===== src/rtl/dsp_pkg.sv =====
// rtl/dsp_pkg.sv - shared sample width, frame size, serializer state and sample type
package dsp_pkg;

    localparam int DEF_SAMPLE_W = 16;
    localparam int FRAME_BITS   = 2 * DEF_SAMPLE_W;

    typedef enum logic [1:0] {
        IDLE,
        RUN,
        DRAIN
    } ser_state_t;

    typedef logic signed [DEF_SAMPLE_W-1:0] sample_t;

endpackage


===== src/rtl/sample_fifo.sv =====
// rtl/sample_fifo.sv - pointer-based first-word-fall-through sample buffer
module sample_fifo #(
    parameter int DEPTH = 2,
    parameter int WIDTH = 16
) (
    input  logic             sys_clk,
    input  logic             reset,
    input  logic             push,
    input  logic             pop,
    input  logic [WIDTH-1:0] din,
    output logic [WIDTH-1:0] dout,
    output logic             full,
    output logic             empty
);

    localparam int AW = $clog2(DEPTH);

    logic [WIDTH-1:0] mem [DEPTH];
    logic [AW:0]      wr_ptr;
    logic [AW:0]      rd_ptr;
    logic             do_push;
    logic             do_pop;

    assign empty   = (wr_ptr == rd_ptr);
    assign full    = (wr_ptr[AW] != rd_ptr[AW]) && (wr_ptr[AW-1:0] == rd_ptr[AW-1:0]);
    // A pop frees a slot in the same cycle, so a full FIFO still accepts a push.
    assign do_pop  = pop && !empty;
    assign do_push = push && (!full || do_pop);
    assign dout    = mem[rd_ptr[AW-1:0]];

    always_ff @(posedge sys_clk or negedge reset) begin
        if (!reset) begin
            wr_ptr <= '0;
            rd_ptr <= '0;
        end else begin
            if (do_push) wr_ptr <= wr_ptr + (AW+1)'(1);
            if (do_pop)  rd_ptr <= rd_ptr + (AW+1)'(1);
        end
    end

    always_ff @(posedge sys_clk) begin
        if (do_push) mem[wr_ptr[AW-1:0]] <= din;
    end

endmodule


===== src/rtl/sample_serializer.sv =====
// rtl/sample_serializer.sv - buffers filtered samples and serializes them onto a left-justified stereo DAC link
module sample_serializer #(
    parameter int SAMPLE_W   = dsp_pkg::DEF_SAMPLE_W,
    parameter int BCLK_DIV   = 12,
    parameter int FIFO_DEPTH = 2
) (
    input  logic                sys_clk,
    input  logic                reset,
    input  logic                en,
    input  logic [SAMPLE_W-1:0] sample_in,
    input  logic                sample_valid,
    input  logic                clr_flags,
    output logic                dac_bclk,
    output logic                dac_lrclk,
    output logic                dac_sdata,
    output logic                busy,
    output logic                overrun,
    output logic                underrun
);
    import dsp_pkg::*;

    localparam int FRAME_W = 2 * SAMPLE_W;
    localparam int BIT_W   = $clog2(FRAME_W);
    localparam int DIV_W   = $clog2(BCLK_DIV + 1);

    ser_state_t          state;
    logic [DIV_W-1:0]    div_cnt;
    logic [BIT_W-1:0]    bit_cnt;
    logic [BIT_W-1:0]    next_bit;
    logic [BIT_W-2:0]    sel;
    logic [SAMPLE_W-1:0] frame_reg;
    logic [SAMPLE_W-1:0] fifo_dout;
    logic                fifo_full;
    logic                fifo_empty;
    logic                fifo_pop;
    logic                tc, fall, wrap, cont, start, drop, starve;

    sample_fifo #(
        .DEPTH (FIFO_DEPTH),
        .WIDTH (SAMPLE_W)
    ) u_fifo (
        .sys_clk (sys_clk),
        .reset   (reset),
        .push    (sample_valid),
        .pop     (fifo_pop),
        .din     (sample_in),
        .dout    (fifo_dout),
        .full    (fifo_full),
        .empty   (fifo_empty)
    );

    always_comb begin
        tc       = (div_cnt == DIV_W'(BCLK_DIV - 1));
        fall     = (state != IDLE) && tc && dac_bclk;
        wrap     = fall && (bit_cnt == BIT_W'(FRAME_W - 1));
        next_bit = wrap ? '0 : bit_cnt + BIT_W'(1);
        sel      = (BIT_W-1)'(SAMPLE_W - 1) - next_bit[BIT_W-2:0];
        // DRAIN with en back high behaves exactly like RUN at the frame boundary.
        cont     = (state == RUN) || ((state == DRAIN) && en);
        start    = (state == IDLE) && en && !fifo_empty;
        fifo_pop = start || (wrap && cont && !fifo_empty);
        starve   = wrap && cont && fifo_empty;
        drop     = sample_valid && fifo_full && !fifo_pop;
    end

    assign busy = (state != IDLE);

    always_ff @(posedge sys_clk or negedge reset) begin
        if (!reset) begin
            state     <= IDLE;
            div_cnt   <= '0;
            bit_cnt   <= '0;
            frame_reg <= '0;
            dac_bclk  <= 1'b0;
            dac_lrclk <= 1'b0;
            dac_sdata <= 1'b0;
        end else begin
            case (state)
                IDLE: begin
                    dac_bclk  <= 1'b0;
                    dac_lrclk <= 1'b0;
                    dac_sdata <= 1'b0;
                    if (start) begin
                        frame_reg <= fifo_dout;
                        dac_sdata <= fifo_dout[SAMPLE_W-1];
                        bit_cnt   <= '0;
                        div_cnt   <= '0;
                        state     <= RUN;
                    end
                end
                RUN, DRAIN: begin
                    if ((state == RUN) && !en)        state <= DRAIN;
                    else if ((state == DRAIN) && en)  state <= RUN;
                    if (tc) begin
                        div_cnt  <= '0;
                        dac_bclk <= ~dac_bclk;
                        // Data and word select change with the falling bclk toggle.
                        if (dac_bclk) begin
                            bit_cnt   <= next_bit;
                            dac_lrclk <= next_bit[BIT_W-1];
                            dac_sdata <= frame_reg[sel];
                            if (wrap) begin
                                if (!cont) begin
                                    state     <= IDLE;
                                    dac_lrclk <= 1'b0;
                                    dac_sdata <= 1'b0;
                                end else if (!fifo_empty) begin
                                    frame_reg <= fifo_dout;
                                    dac_sdata <= fifo_dout[SAMPLE_W-1];
                                end
                            end
                        end
                    end else begin
                        div_cnt <= div_cnt + DIV_W'(1);
                    end
                end
                default: state <= IDLE;
            endcase
        end
    end

    always_ff @(posedge sys_clk or negedge reset) begin
        if (!reset) begin
            overrun  <= 1'b0;
            underrun <= 1'b0;
        end else begin
            overrun  <= (overrun  && !clr_flags) || drop;
            underrun <= (underrun && !clr_flags) || starve;
        end
    end

endmodule


===== config.mk =====
export PLATFORM = ihp-sg13g2
export DESIGN_NAME = sample_serializer
export DESIGN_NICKNAME = d
export VERILOG_FILES = /design/src/rtl/dsp_pkg.sv /design/src/rtl/sample_fifo.sv /design/src/rtl/sample_serializer.sv
export SDC_FILE = /design/constraint.sdc
export NUM_CORES = 1
export LEC_CHECK = 0
export BUFFER_PORTS_ARGS = -buffer_cell sg13g2_buf_2
export CAP_MARGIN = 30
export CORE_UTILIZATION = 55
export DETAILED_ROUTE_END_ITERATION = 16
export PLACE_DENSITY = 0.79
export SLEW_MARGIN = 15
export SYNTH_ARGS = -nofsm -noshare
export SYNTH_HDL_FRONTEND = slang
export SYNTH_HIERARCHICAL = 1
export SYNTH_SLANG_ARGS = --single-unit

===== constraint.sdc =====
create_clock -name sys_clk -period 4.45 [get_ports sys_clk]
set_input_delay 0 -clock sys_clk [delete_from_list [all_inputs] [get_ports sys_clk]]
set_output_delay 0 -clock sys_clk [all_outputs]
set_load 0.02 [all_outputs]

# Word level (Yosys, flattened, before mapping)
# Memories as Yosys holds them, arrays and structs flattened.
# Index checks and enable logic that the tools add are counted.
classes:
  addsub: 5
  order_cmp: 1
  eq_ne: 13
  n_mux: 41
  n_bitwise: 1
  reduce_logical: 36
op_table:
  columns: ["cell", "n"]
  rows:
  - ["two-way mux 16 bit", 6]
  - ["case mux 16 bit (2 select lines)", 1]
  - ["two-way mux 5 bit", 4]
  - ["logical AND 1 bit", 17]
  - ["two-way mux 1 bit", 14]
  - ["two-way mux 2 bit", 7]
  - ["!= test 2 bit, second input constant", 6]
  - ["case mux 5 bit (2 select lines)", 1]
  - ["two-way mux 4 bit", 2]
  - ["case mux 4 bit (2 select lines)", 1]
  - ["AND reduction 7 bit", 1]
  - ["case mux 1 bit (2 select lines)", 3]
  - ["adder 5 x 1 -> 5 bit, second input constant", 1]
  - ["equality test 5 bit, second input constant", 1]
  - ["logical NOT 1 bit", 5]
  - ["logical OR 1 bit", 5]
  - ["< comparator 4 x 5 -> 1 bit, second input constant", 1]
  - ["adder 2 x 1 -> 2 bit, second input constant", 2]
  - ["adder 4 x 1 -> 4 bit, second input constant", 1]
  - ["binary-select mux 1 bit (select 4 bit)", 1]
  - ["equality test 4 bit, second input constant", 1]
  - ["case mux 2 bit (2 select lines)", 1]
  - ["AND reduction 2 bit", 2]
  - ["AND reduction 4 bit", 1]
  - ["11 further kinds", 12]
totals:
  regBits: 36
  mem_bits_rw: 32
  in_bits: 21
  word_cells: 109
  memories: 1
memory_table:
  columns: ["memory", "depth", "word_bits", "read_ports", "rd_clocked_by_memory_dff", "wr", "line_no", "text"]
  rows:
  - ["u_fifo.mem", 2, 16, 1, 0, 1, "sample_fifo.sv:18", "logic [WIDTH-1:0] mem [DEPTH];"]

# Depth between registers and ports, before layout
# Gate-level depths: netlist of run 1.
logic_depth:
  depth_word: 14
  mapped_depth: 12
  depth_no_buf: 8

# Cells and area by module
# Netlist of run 1, hierarchy kept.
by_module_without_submodules:
  columns: ["mod", "instances", "cells_each", "area_each_um2"]
  rows:
  - ["sample_serializer", 1, 197, 3445.4]
  - ["sample_fifo", 1, 116, 3010.1]

# Worst setup path after synthesis of run 1
# No wires, ideal clock.
synth_timing:
  path_type: "register to register"
  from: "register div_cnt[3]"
  to: "memory u_fifo.mem[1][10]"
  t_arrival_ns: 1.571
  slack_ns: 2.757
  stages_incl_launch_ff: 13
  path_buffers: 4
  path_cell_list: "dfrbpq_1 nor2b_2 nand4_1 buf_4 or2_2 nand2b_1 a21oi_2 buf_8 buf_16 nor2b_1 a21oi_2 buf_8 mux2_1"
synth_via:
  elab_chain_cells: 12
synth_rtl:
  columns: ["element", "line_no", "text"]
  rows:
  - ["start, declared", "sample_serializer.sv:27", "logic [DIV_W-1:0] div_cnt;"]
  - ["start signal, assigned", "sample_serializer.sv:114", "div_cnt <= div_cnt + DIV_W'(1);"]
  - ["equality test 4 bit", "sample_serializer.sv:53", "tc = (div_cnt == DIV_W'(BCLK_DIV - 1));"]
  - ["logical AND 1 bit (2 in series)", "sample_serializer.sv:54", "fall = (state != IDLE) && tc && dac_bclk;"]
  - ["logical AND 1 bit", "sample_serializer.sv:55", "wrap = fall && (bit_cnt == BIT_W'(FRAME_W - 1));"]
  - ["logical AND 1 bit (2 in series)", "sample_serializer.sv:61", "fifo_pop = start || (wrap && cont && !fifo_empty);"]
  - ["logical OR 1 bit", "sample_serializer.sv:61", null]
  - ["via fifo_pop", "sample_serializer.sv:35", "logic fifo_pop;"]
  - ["logical AND 1 bit", "sample_fifo.sv:27", "assign do_pop = pop && !empty;"]
  - ["logical OR 1 bit", "sample_fifo.sv:28", "assign do_push = push && (!full || do_pop);"]
  - ["logical AND 1 bit", "sample_fifo.sv:28", null]
  - ["two-way mux 1 bit", "sample_fifo.sv:42", "if (do_push) mem[wr_ptr[AW-1:0]] <= din;"]
  - ["two-way mux 1 bit (implied by the code)", "sample_fifo.sv:42", null]
  - ["end, declared", "sample_fifo.sv:18", null]
# The timed path passes the listed nets, and every way through them passes these cells.

# Final worst setup path of run 1
layout_timing:
  from: "register div_cnt[3]"
  to: "memory u_fifo.mem[1][11]"
layout_via:
  elab_chain_cells: 12
layout_rtl:
  columns: ["element", "line_no"]
  rows:
  - ["equality test 4 bit", "sample_serializer.sv:53"]
  - ["logical AND 1 bit (2 in series)", "sample_serializer.sv:54"]
  - ["logical AND 1 bit", "sample_serializer.sv:55"]
  - ["logical AND 1 bit (2 in series)", "sample_serializer.sv:61"]
  - ["logical OR 1 bit", "sample_serializer.sv:61"]
  - ["logical AND 1 bit", "sample_fifo.sv:27"]
  - ["logical OR 1 bit", "sample_fifo.sv:28"]
  - ["logical AND 1 bit", "sample_fifo.sv:28"]
  - ["two-way mux 1 bit", "sample_fifo.sv:42"]
  - ["two-way mux 1 bit (implied by the code)", "sample_fifo.sv:42"]
# Every way passes these cells.

==> results_dict.tcl, run 1 <==
set metrics [dict create \
    synth_largest_type_area_fraction 0.516 \
    post-cts-setup-buffers 0 \
    final_number_of_max_transition_violations 0 \
    routed-wl-metal4_um 318 \
    failed_checks "fanout limit" \
    critPathMaxStageDelay_ps 310 \
    synth.most_common_cell "dfrbpq_1" \
    initial_utilization 0.565 \
    grt_start_max_net_pins 17 \
    dpl.hpwl_mm 7.42 \
    crit_arrival_ps 2400 \
    vias_per_cell 6.00 \
    grt_first_pass_wirelength_mm 16.5 \
    port_buffers 26 \
    avgSynthCellArea_um2 20.6 \
    hold_path.class "input pin to register" \
    worst_ir_drop_vdd_mv 2.78 \
    drive_gt1_frac 0.168 \
    fanout_violations 1 \
    largest_reg_flops 32 \
    layout.nets 439 \
    seq_total_area_yosys 0.516 \
    synthFlopType "dfrbpq_1" \
    ant_nets 0 \
    maxSlewHeadroom 0.873 \
    yosys.cell_types.count 35 \
    maximum_achievable_frequency_ghz 0.457 \
    number_of_buffers_created_by_cts 17 \
    die_area_um2 20500 \
    worstReg2RegEnd "u_fifo/mem[1][11]" \
    place_congestion 0.465 \
    actual_slew_at_the_worst_max_slew_pin_ps 318 \
    clock-skew-final_ps 3.09 \
    cp.buffers_inverters 2 \
    cts_tree "built" \
    critical_path.endpoint_type "register" \
    cts.clk_slew.worst_paths_ps 30 \
    insertedDiodeCount 0 \
    route.layer.metal2.wl_mm 5.61 \
    post-synth-top-area-cell "dfrbpq_1" \
    route.detailed.drc 0 \
    die_height_um 143 \
    route.final.wire_length_mm 10.1 \
    worstSetupPathDepth 10 \
    period_needed_ps 2190 \
    post-route-util 0.668 \
    setup_tns_ps 0 \
    fp-row-count 28 \
    worstPathRequired_ps 4660 \
    setup_violations 0 \
    vias_after_detailed_routing 2567 \
    critical_path.slowest_cell "nand4_1" \
    post_synth_instance_area_um2 6460 \
    die_width_um 143 \
    detailedRoute.firstIterationViolations 141 \
    synthesis.yosys.warnings 4 \
    cap_viol_max_count 0 \
    setup.worst_path.class "register to register" \
    grt.total_usage 0.0716 \
    grt_setup_unrepaired "no" \
    result_of_the_run "finished with violations" \
    yosys-top-cells-count "dfrbpq_1, mux2_1, mux2_2, o21ai_1, nand2_1" \
    timing.final.hold_violations 0 \
    internal_reg_to_reg_setup_slack_ps 2260 \
    setup.worst_path.start_class "register" \
    num_io_pins 27 \
    cts.path.max_buffers 2 \
    r2r-start "div_cnt[3]" \
    tap_cells 0 \
    syn-instance-count 313 \
    synth.area.top_cells "dfrbpq_1, mux2_1, mux2_2, o21ai_1, a221oi_1" \
    coreArea_um2 11400 \
    power.density_nw_per_um2 326 \
    timing.critical_path.to "u_fifo/mem[1][11]" \
    cts_htree_levels 4 \
    worst-path-max-fanout 8 \
    sequence_of_cells_on_the_critical_path "nor2b_2 > nand4_1 > or2_2 > nand2b_1 > a21oi_2 > nor2b_1 > a21oi_2 > buf_1 > buf_1 > mux2_1" \
    clkSinkCount 68 \
    critPathTopFamily "simple AND/OR/NAND/NOR gates" \
    final.period_utilization 0.492 \
    vias_in_the_first_global_route 2746 \
    synth-seq-cells 68 \
    reg2regPathDepth 10 \
    cts_root_buffer "buf_4" \
    worstSetupStartpoint "div_cnt[3]" \
    grt-ovfl-total 0 \
    worst_skew_pair.late_latency_ps 330 \
    layout-area-overhead-vs-synth_pct 18.2 \
    wl_per_cell_um 23.5 \
    static-leakage-power_nw 287 \
    metal3_wirelength_mm 4.13 \
    number_of_antenna_violations_at_the_first_check_in_global_routing 0 \
    drt_pre_antenna_iters 4 \
]
==> cell type report <==
class | count | area (um^2)
Timing Repair Buffer | 72 | 751
Sequential cell | 68 | 3330
Clock buffer | 17 | 392
Clock inverter | 12 | 65.3
Tie cell | 32 | 232
Fill cell | 551 | 3800
Inverter | 9 | 49.0
Multi-Input combinational cell | 218 | 2810
==> kinds of logic after synthesis <==
group / count (synthesis) / share of synthesized area
simple gates: 87 / 0.122
mux: 70 / 0.206
flops: 68 / 0.516
compound gates: 57 / 0.0984
buf+inv: 26 / 0.0475
xor+xnor: 4 / 0.00899
other cells: 1 / 0.00112
==> metrics by stage <==
stage | instances | worst slack, ps | area (um^2) | power [mW] | hold WS [ps]
floorplan | 344 | 2760 | 6680 | 1.91 | 55.9
global placement | 379 | 2370 | 6850 | 2.00 | 168
detailed placement | 379 | 2300 | 6850 | 2.03 | 173
CTS | 428 | 2280 | 7630 | 2.50 | 189
global route | 428 | 2080 | 7630 | 2.62 | 192
finish | 428 | 2260 | 7630 | 2.49 | 203
==> per-layer routing <==
| metal | track usage | share of wire | vias up |
|---|---|---|---|
| Metal5 | 0 | 0 | - |
| Metal4 | 0 | 0.032 | 0 |
| Metal2 | 0.191 | 0.56 | 1130 |
| Metal3 | 0.106 | 0.41 | 60 |
| Metal1 | - | - | 1377 |
==> worst min-delay path by stage <==
stage / to / slack (ps) / cells past startpoint / start
after floorplan: state[1] / 60 / 1 / en
after global placement: dac_sdata / 170 / 1 / reset
after detailed placement: state[1] / 170 / 2 / en
after CTS: dac_sdata / 190 / 2 / reset
after global routing: dac_sdata / 190 / 2 / reset
final: state[1] / 200 / 3 / en
==> tightest hold or removal path, cell delays in order <==
cell and delay [ps]:
dlygate4sd3_1 340, buf_2 110, nor2_1 50
==> timing repair <==
item / 4_1_cts / 5_1_grt
hold buffers: 20 / 0
resized for setup: 0 / 0
hold endpoints to repair: 39 / 0
==> power breakdown <==
group          internal [mW]  switching, mW
sequential              1.20          0.122
clock                  0.278          0.172
combinational          0.418          0.295
total                   1.90          0.589
==> layout by cell type (no fill, tap or decap), drive strengths merged, types with 4 or more instances in the layout <==
cell / count
a21o: 7
a21oi: 13
a221oi: 13
and4: 4
buf: 69
dfrbpq: 68
dlygate4sd3: 20
inv: 21
mux2: 69
nand2: 18
nand2b: 9
nand3: 6
nor2: 16
nor2b: 10
nor3: 11
o21ai: 21
tiehi: 32
Note: power is estimated with default switching activity, not from simulation.
==> run 2, diff against run 1 <==
==> constraint.sdc (replaced) <==
create_clock -name sys_clk -period 2.19 [get_ports sys_clk]
set_input_delay 0 -clock sys_clk [delete_from_list [all_inputs] [get_ports sys_clk]]
set_output_delay 0 -clock sys_clk [all_outputs]
set_load 0.02 [all_outputs]
==> run 2 against run 1 <==
  * The run still ends with fanout limit unresolved
  * Utilization rose by 0.095 points
  * Sequential share of layout area fell by 0.062 points
  * Final cell count rose by 0.23%
  * Critical path type unchanged
  * Combinational power rose by 110%
  * First-iteration DRC count rose by 16%
==> results_dict.tcl, run 2 (synthesis results as in run 1) <==
set metrics [dict create \
    result_of_the_run "finished with violations" \
    failed_checks "fanout limit" \
    vias_after_detailed_routing 2586 \
    clkSinkCount 68 \
    setup.worst_path.class "register to register" \
    die_width_um 143 \
    final.period_utilization 0.900 \
    power.density_nw_per_um2 666 \
    wl_per_cell_um 24.3 \
    worstPathRequired_ps 2400 \
    grt_first_pass_wirelength_mm 17.2 \
    num_io_pins 27 \
    setup_tns_ps 0 \
    cts_htree_levels 4 \
    critPathTopFamily "simple AND/OR/NAND/NOR gates" \
    grt_start_max_net_pins 17 \
    layout.nets 440 \
    maximum_achievable_frequency_ghz 0.507 \
    setup_violations 0 \
    grt-ovfl-total 0 \
    hold_path.class "input pin to register" \
    post-cts-setup-buffers 0 \
    maxSlewHeadroom 0.871 \
    layout_commonest_cell "dfrbpq_1" \
    dpl.hpwl_mm 7.60 \
    cp.buffers_inverters 1 \
    place_congestion 0.462 \
    sequence_of_cells_on_the_critical_path "nor2b_2 > nand4_1 > or2_2 > nand2b_1 > a21oi_2 > nor2_1 > a21oi_2 > buf_2 > mux2_2" \
    cts.clk_slew.worst_paths_ps 30 \
    initial_utilization 0.565 \
    grt_setup_unrepaired "no" \
    fanout_violations 1 \
    crit_arrival_ps 2190 \
    setup_slack_ps 219 \
    final.fill_count 544 \
    static-leakage-power_nw 288 \
    route.detailed.drc 0 \
    fp-row-count 28 \
    drive_gt1_frac 0.172 \
    vias_per_cell 6.03 \
    post_cts_resized 0 \
    period_needed_ps 1970 \
    critical_path.endpoint_type "register" \
    ant_nets 0 \
    worst-path-max-fanout 8 \
    layout-area-overhead-vs-synth_pct 18.4 \
    die_area_um2 20500 \
    grt.total_usage 0.0751 \
    timing.final.hold_violations 0 \
    worst_ir_drop_vdd_mv 6.33 \
    cap_viol_max_count 0 \
    detailedRoute.firstIterationViolations 163 \
    vias_in_the_first_global_route 2759 \
    largest_reg_flops 32 \
    path_common_cell "a21oi_2" \
    actual_slew_at_the_worst_max_slew_pin_ps 323 \
    drt_pre_antenna_iters 4 \
    final_number_of_max_transition_violations 0 \
    place_ws_ps 246 \
    clock-skew-final_ps 3.31 \
    tap_cells 0 \
    cts_tree "built" \
    coreArea_um2 11400 \
    die_height_um 143 \
    cts_root_buffer "buf_4" \
    route.final.wire_length_mm 10.4 \
    port_buffers 26 \
    number_of_buffers_created_by_cts 17 \
    critical_path.slowest_cell "nand4_1" \
    overall_power_of_the_completed_layout_mw 5.09 \
    setup.worst_path.start_class "register" \
    critPathMaxStageDelay_ps 280 \
    insertedDiodeCount 0 \
    post_cts_hold_buffer_count 20 \
    worst_skew_pair.late_latency_ps 330 \
    most_used_cells_in_the_layout_excluding_fill_and_tap_cells "dfrbpq_1, mux2_1, tiehi" \
    cts.path.max_buffers 2 \
    number_of_antenna_violations_at_the_first_check_in_global_routing 0 \
]
run 2: cell type report:
class,count,area [um^2],area share
flip-flops and latches,68,3330,0.436
multi-input cells,218,2810,0.368
repair buffers,73,762,0.0997
clock buffers,17,392,0.0513
tie cells,32,232,0.0304
clock inverters,12,65.3,0.00855
inverters,9,49.0,0.00641
run 2: stage by stage:
step	utilization	area (um^2)	std cells	hold slack (ps)
floorplan	-	6680	344	55.9
global placement	0.600	6860	380	164
detailed placement	0.600	6860	380	165
CTS	0.669	7640	429	188
global route	0.669	7640	429	185
finish	0.669	7640	429	200
run 2: where the power goes:
group	total [mW]	internal, mW	switching (mW)
clock	0.920	0.566	0.353
sequential	2.69	2.44	0.249
combinational	1.48	0.856	0.625
run 2: final timing paths:
check | from | endpoint | slack [ps] | cells past startpoint
setup / recovery | div_cnt[3] | u_fifo/mem[0][6] | 220 | 9
hold / removal | en | state[1] | 200 | 3
setup reg to reg | div_cnt[3] | u_fifo/mem[0][6] | 220 | 9
hold reg to reg | dac_lrclk | dac_lrclk | 310 | 2
max in group asynchronous | reset | frame_reg[4] | 1420 | 4
min in group asynchronous | reset | bit_cnt[1] | 270 | 2
run 2: routing by layer:
metal / GRT usage / vias to the layer above / routed length, um
Metal4: 0 / 0 / 205
Metal2: 0.198 / 1169 / 5890
Metal3: 0.112 / 43 / 4320
Metal1: - / 1374 / -
Metal5: 0 / - / 0
run 2: tightest hold or removal path, cell delays in order:
cell	delay [ps]
dlygate4sd3_1	350
buf_2	100
nor2_1	40
==> run 3, diff against run 2 <==
--- a/config.mk
+++ b/config.mk
@@ -7,9 +7,12 @@
 export LEC_CHECK = 0
 export BUFFER_PORTS_ARGS = -buffer_cell sg13g2_buf_2
 export CAP_MARGIN = 30
-export CORE_UTILIZATION = 55
+export CELL_PAD_IN_SITES_DETAIL_PLACEMENT = 1
+export CELL_PAD_IN_SITES_GLOBAL_PLACEMENT = 1
+export CORE_UTILIZATION = 50
 export DETAILED_ROUTE_END_ITERATION = 16
-export PLACE_DENSITY = 0.79
+export GPL_TIMING_DRIVEN = 0
+export PLACE_DENSITY = 0.84
 export SLEW_MARGIN = 15
 export SYNTH_ARGS = -nofsm -noshare
 export SYNTH_HDL_FRONTEND = slang
==> run 3 against run 2 <==
  * The run still ends with fanout limit unresolved
  * Combinational power increased by 20%
  * Clock skew increased by 2.7 ps
  * Non-clock buffer count increased by 19
  * Design area increased by 5.0%
  * Worst hold slack got worse by 5.2 ps
  * Sequential share of layout area decreased by 2.1 points
  * Flip-flop and latch count unchanged
  * Global-route usage increased by 0.78 points
  * Critical path depth increased by 7
  * Final cell count increased by 4.4%
  * Utilization decreased by 2.2 points
  * Routed wire length increased by 24%
==> results_dict.tcl, run 3 (synthesis results as in run 1) <==
set metrics [dict create \
    result_of_the_run "finished with violations" \
    failed_checks "fanout limit" \
    largest_reg_flops 32 \
    static-leakage-power_nw 289 \
    maximum_achievable_frequency_ghz 0.482 \
    fin_hold_ws_ps 195 \
    vias_per_cell 6.27 \
    sequence_of_cells_on_the_critical_path "buf_8 > buf_4 > and4_2 > nand2_2 > or2_2 > nand2b_1 > a21oi_2 > buf_8 > buf_8 > buf_16 > buf_4 > nor2b_2 > a21oi_2 > buf_8 > buf_8 > mux2_1" \
    final.fill_count 744 \
    drive_gt1_frac 0.208 \
    cap_viol_max_count 0 \
    route.final.wire_length_mm 12.9 \
    grt_start_max_net_pins 17 \
    worst_ir_drop_vdd_mv 3.74 \
    cts_tree "built" \
    reg2regPathDepth 16 \
    initial_utilization 0.520 \
    detailedRoute.firstIterationViolations 135 \
    ant_nets 0 \
    internal_reg_to_reg_setup_slack_ps 110 \
    clkSinkCount 68 \
    worstReg2RegEnd "u_fifo/mem[1][11]" \
    number_of_antenna_violations_at_the_first_check_in_global_routing 0 \
    critical_path.endpoint_type "register" \
    worstPathRequired_ps 2410 \
    grt_first_pass_wirelength_mm 20.3 \
    worst_hold_path.endpoint "state[1]" \
    die_width_um 149 \
    use_metal4 0 \
    drt_pre_antenna_iters 4 \
    die_area_um2 22100 \
    cts_htree_levels 4 \
    place_congestion 0.467 \
    grt_util_metal3 0.119 \
    die_height_um 149 \
    clock-skew-final_ps 5.99 \
    final.period_utilization 0.948 \
    footprint_of_the_multi_input_gates_um2 2820 \
    postPlaceCellArea_um2 7080 \
    worst_skew_pair.late_latency_ps 340 \
    regArea_um2 3330 \
    overall_power_of_the_completed_layout_mw 5.39 \
    hold_path.startpoint "en" \
    hold_path.class "input pin to register" \
    worst-path-max-fanout 8 \
    vias_after_detailed_routing 2807 \
    critical_path.slowest_cell "dfrbpq_1" \
    setup_violations 0 \
    actual_slew_at_the_worst_max_slew_pin_ps 348 \
    timing.hold.worst_path_depth 3 \
    critPathTopFamily "buffers and inverters" \
    crit_arrival_ps 2290 \
    vias_in_the_first_global_route 2992 \
    setup.worst_path.class "register to register" \
    cts_root_buffer "buf_4" \
    fp-row-count 29 \
    port_buffers 26 \
    cp.buffers_inverters 8 \
    insertedDiodeCount 0 \
    fanout_violations 1 \
    route.detailed.drc 0 \
    layout.nets 459 \
    grt.total_usage 0.0829 \
    grt_use_metal2 0.225 \
    timing.final.hold_violations 0 \
    grt_setup_unrepaired "no" \
    wl_per_cell_um 28.9 \
    cts.clk_slew.worst_paths_ps 30 \
    final_number_of_max_transition_violations 0 \
    number_of_buffers_created_by_cts 17 \
    setup_tns_ps 0 \
    cts.path.max_buffers 2 \
    num_io_pins 27 \
    critPathMaxStageDelay_ps 190 \
    setup.worst_path.start_class "register" \
    grt.busiest_layer "Metal2" \
    period_needed_ps 2080 \
    grt-ovfl-total 0 \
    tap_cells 0 \
    path_common_cell "buf_8" \
    maxSlewHeadroom 0.861 \
    final_area_um2 8030 \
    layout-area-overhead-vs-synth_pct 24.3 \
    layout_commonest_cell "dfrbpq_1" \
    most_used_cells_in_the_layout_excluding_fill_and_tap_cells "dfrbpq_1, mux2_1, tiehi" \
    dpl.hpwl_mm 9.01 \
    r2r-start "bit_cnt[3]" \
    coreArea_um2 12400 \
    power.density_nw_per_um2 672 \
]
==> run 3: worst max-delay path by stage <==
stage	startpoint	endpoint	slack [ps]	depth (start not counted)
floorplan	div_cnt[3]	u_fifo/mem[1][10]	500	12
global placement	u_fifo/rd_ptr[0]	u_fifo/mem[1][14]	180	10
detailed placement	div_cnt[3]	u_fifo/mem[1][11]	-1110	17
CTS	div_cnt[3]	u_fifo/mem[1][11]	5	16
global route	bit_cnt[3]	u_fifo/mem[1][15]	0.4	15
finish	bit_cnt[3]	u_fifo/mem[1][11]	110	16
==> run 3: metal layers <==
metal / routed length [um] / vias to the layer above / part of all wire
Metal2: 7610 / 1318 / 0.59
Metal5: 9 / - / 0.00070
Metal4: 291 / 3 / 0.022
Metal3: 5020 / 69 / 0.39
Metal1: - / 1417 / -
==> run 3: timing repair <==
item | CTS | global route
endpoints found under the setup margin | 45 | 28
hold endpoints to repair | 40 | 0
setup buffers | 3 | 4
gates resized for setup | 15 | 7
hold buffers | 21 | 0
pin swaps | 1 | 2
==> run 3: stage by stage <==
stage	utilization	setup WS, ps	cells
finish	0.646	115	448
floorplan	-	497	344
detailed placement	0.570	-1110	392
global route	0.646	0.373	448
global placement	0.557	183	370
CTS	0.640	5.40	444
==> run 3: layout make-up <==
type / instances / share of cell area
clock buffer: 17 / 0.0488
inverter: 9 / 0.00610
clock inverter: 12 / 0.00814
tie: 32 / 0.0289
multi-input combinational: 218 / 0.351
timing repair buffer: 75 / 0.110
sequential: 68 / 0.415
buffer: 17 / 0.0321
==> run 3: worst min-delay path, cell delays in order <==
cell           delay (ps)
dlygate4sd3_1         340
buf_2                 110
nor2_1                 40
==> run 3: where the power goes <==
group	total (mW)	switching [mW]	internal, mW
combinational	1.78	0.756	1.02
clock	0.931	0.364	0.567
sequential	2.68	0.241	2.44
total	5.39	1.36	4.03
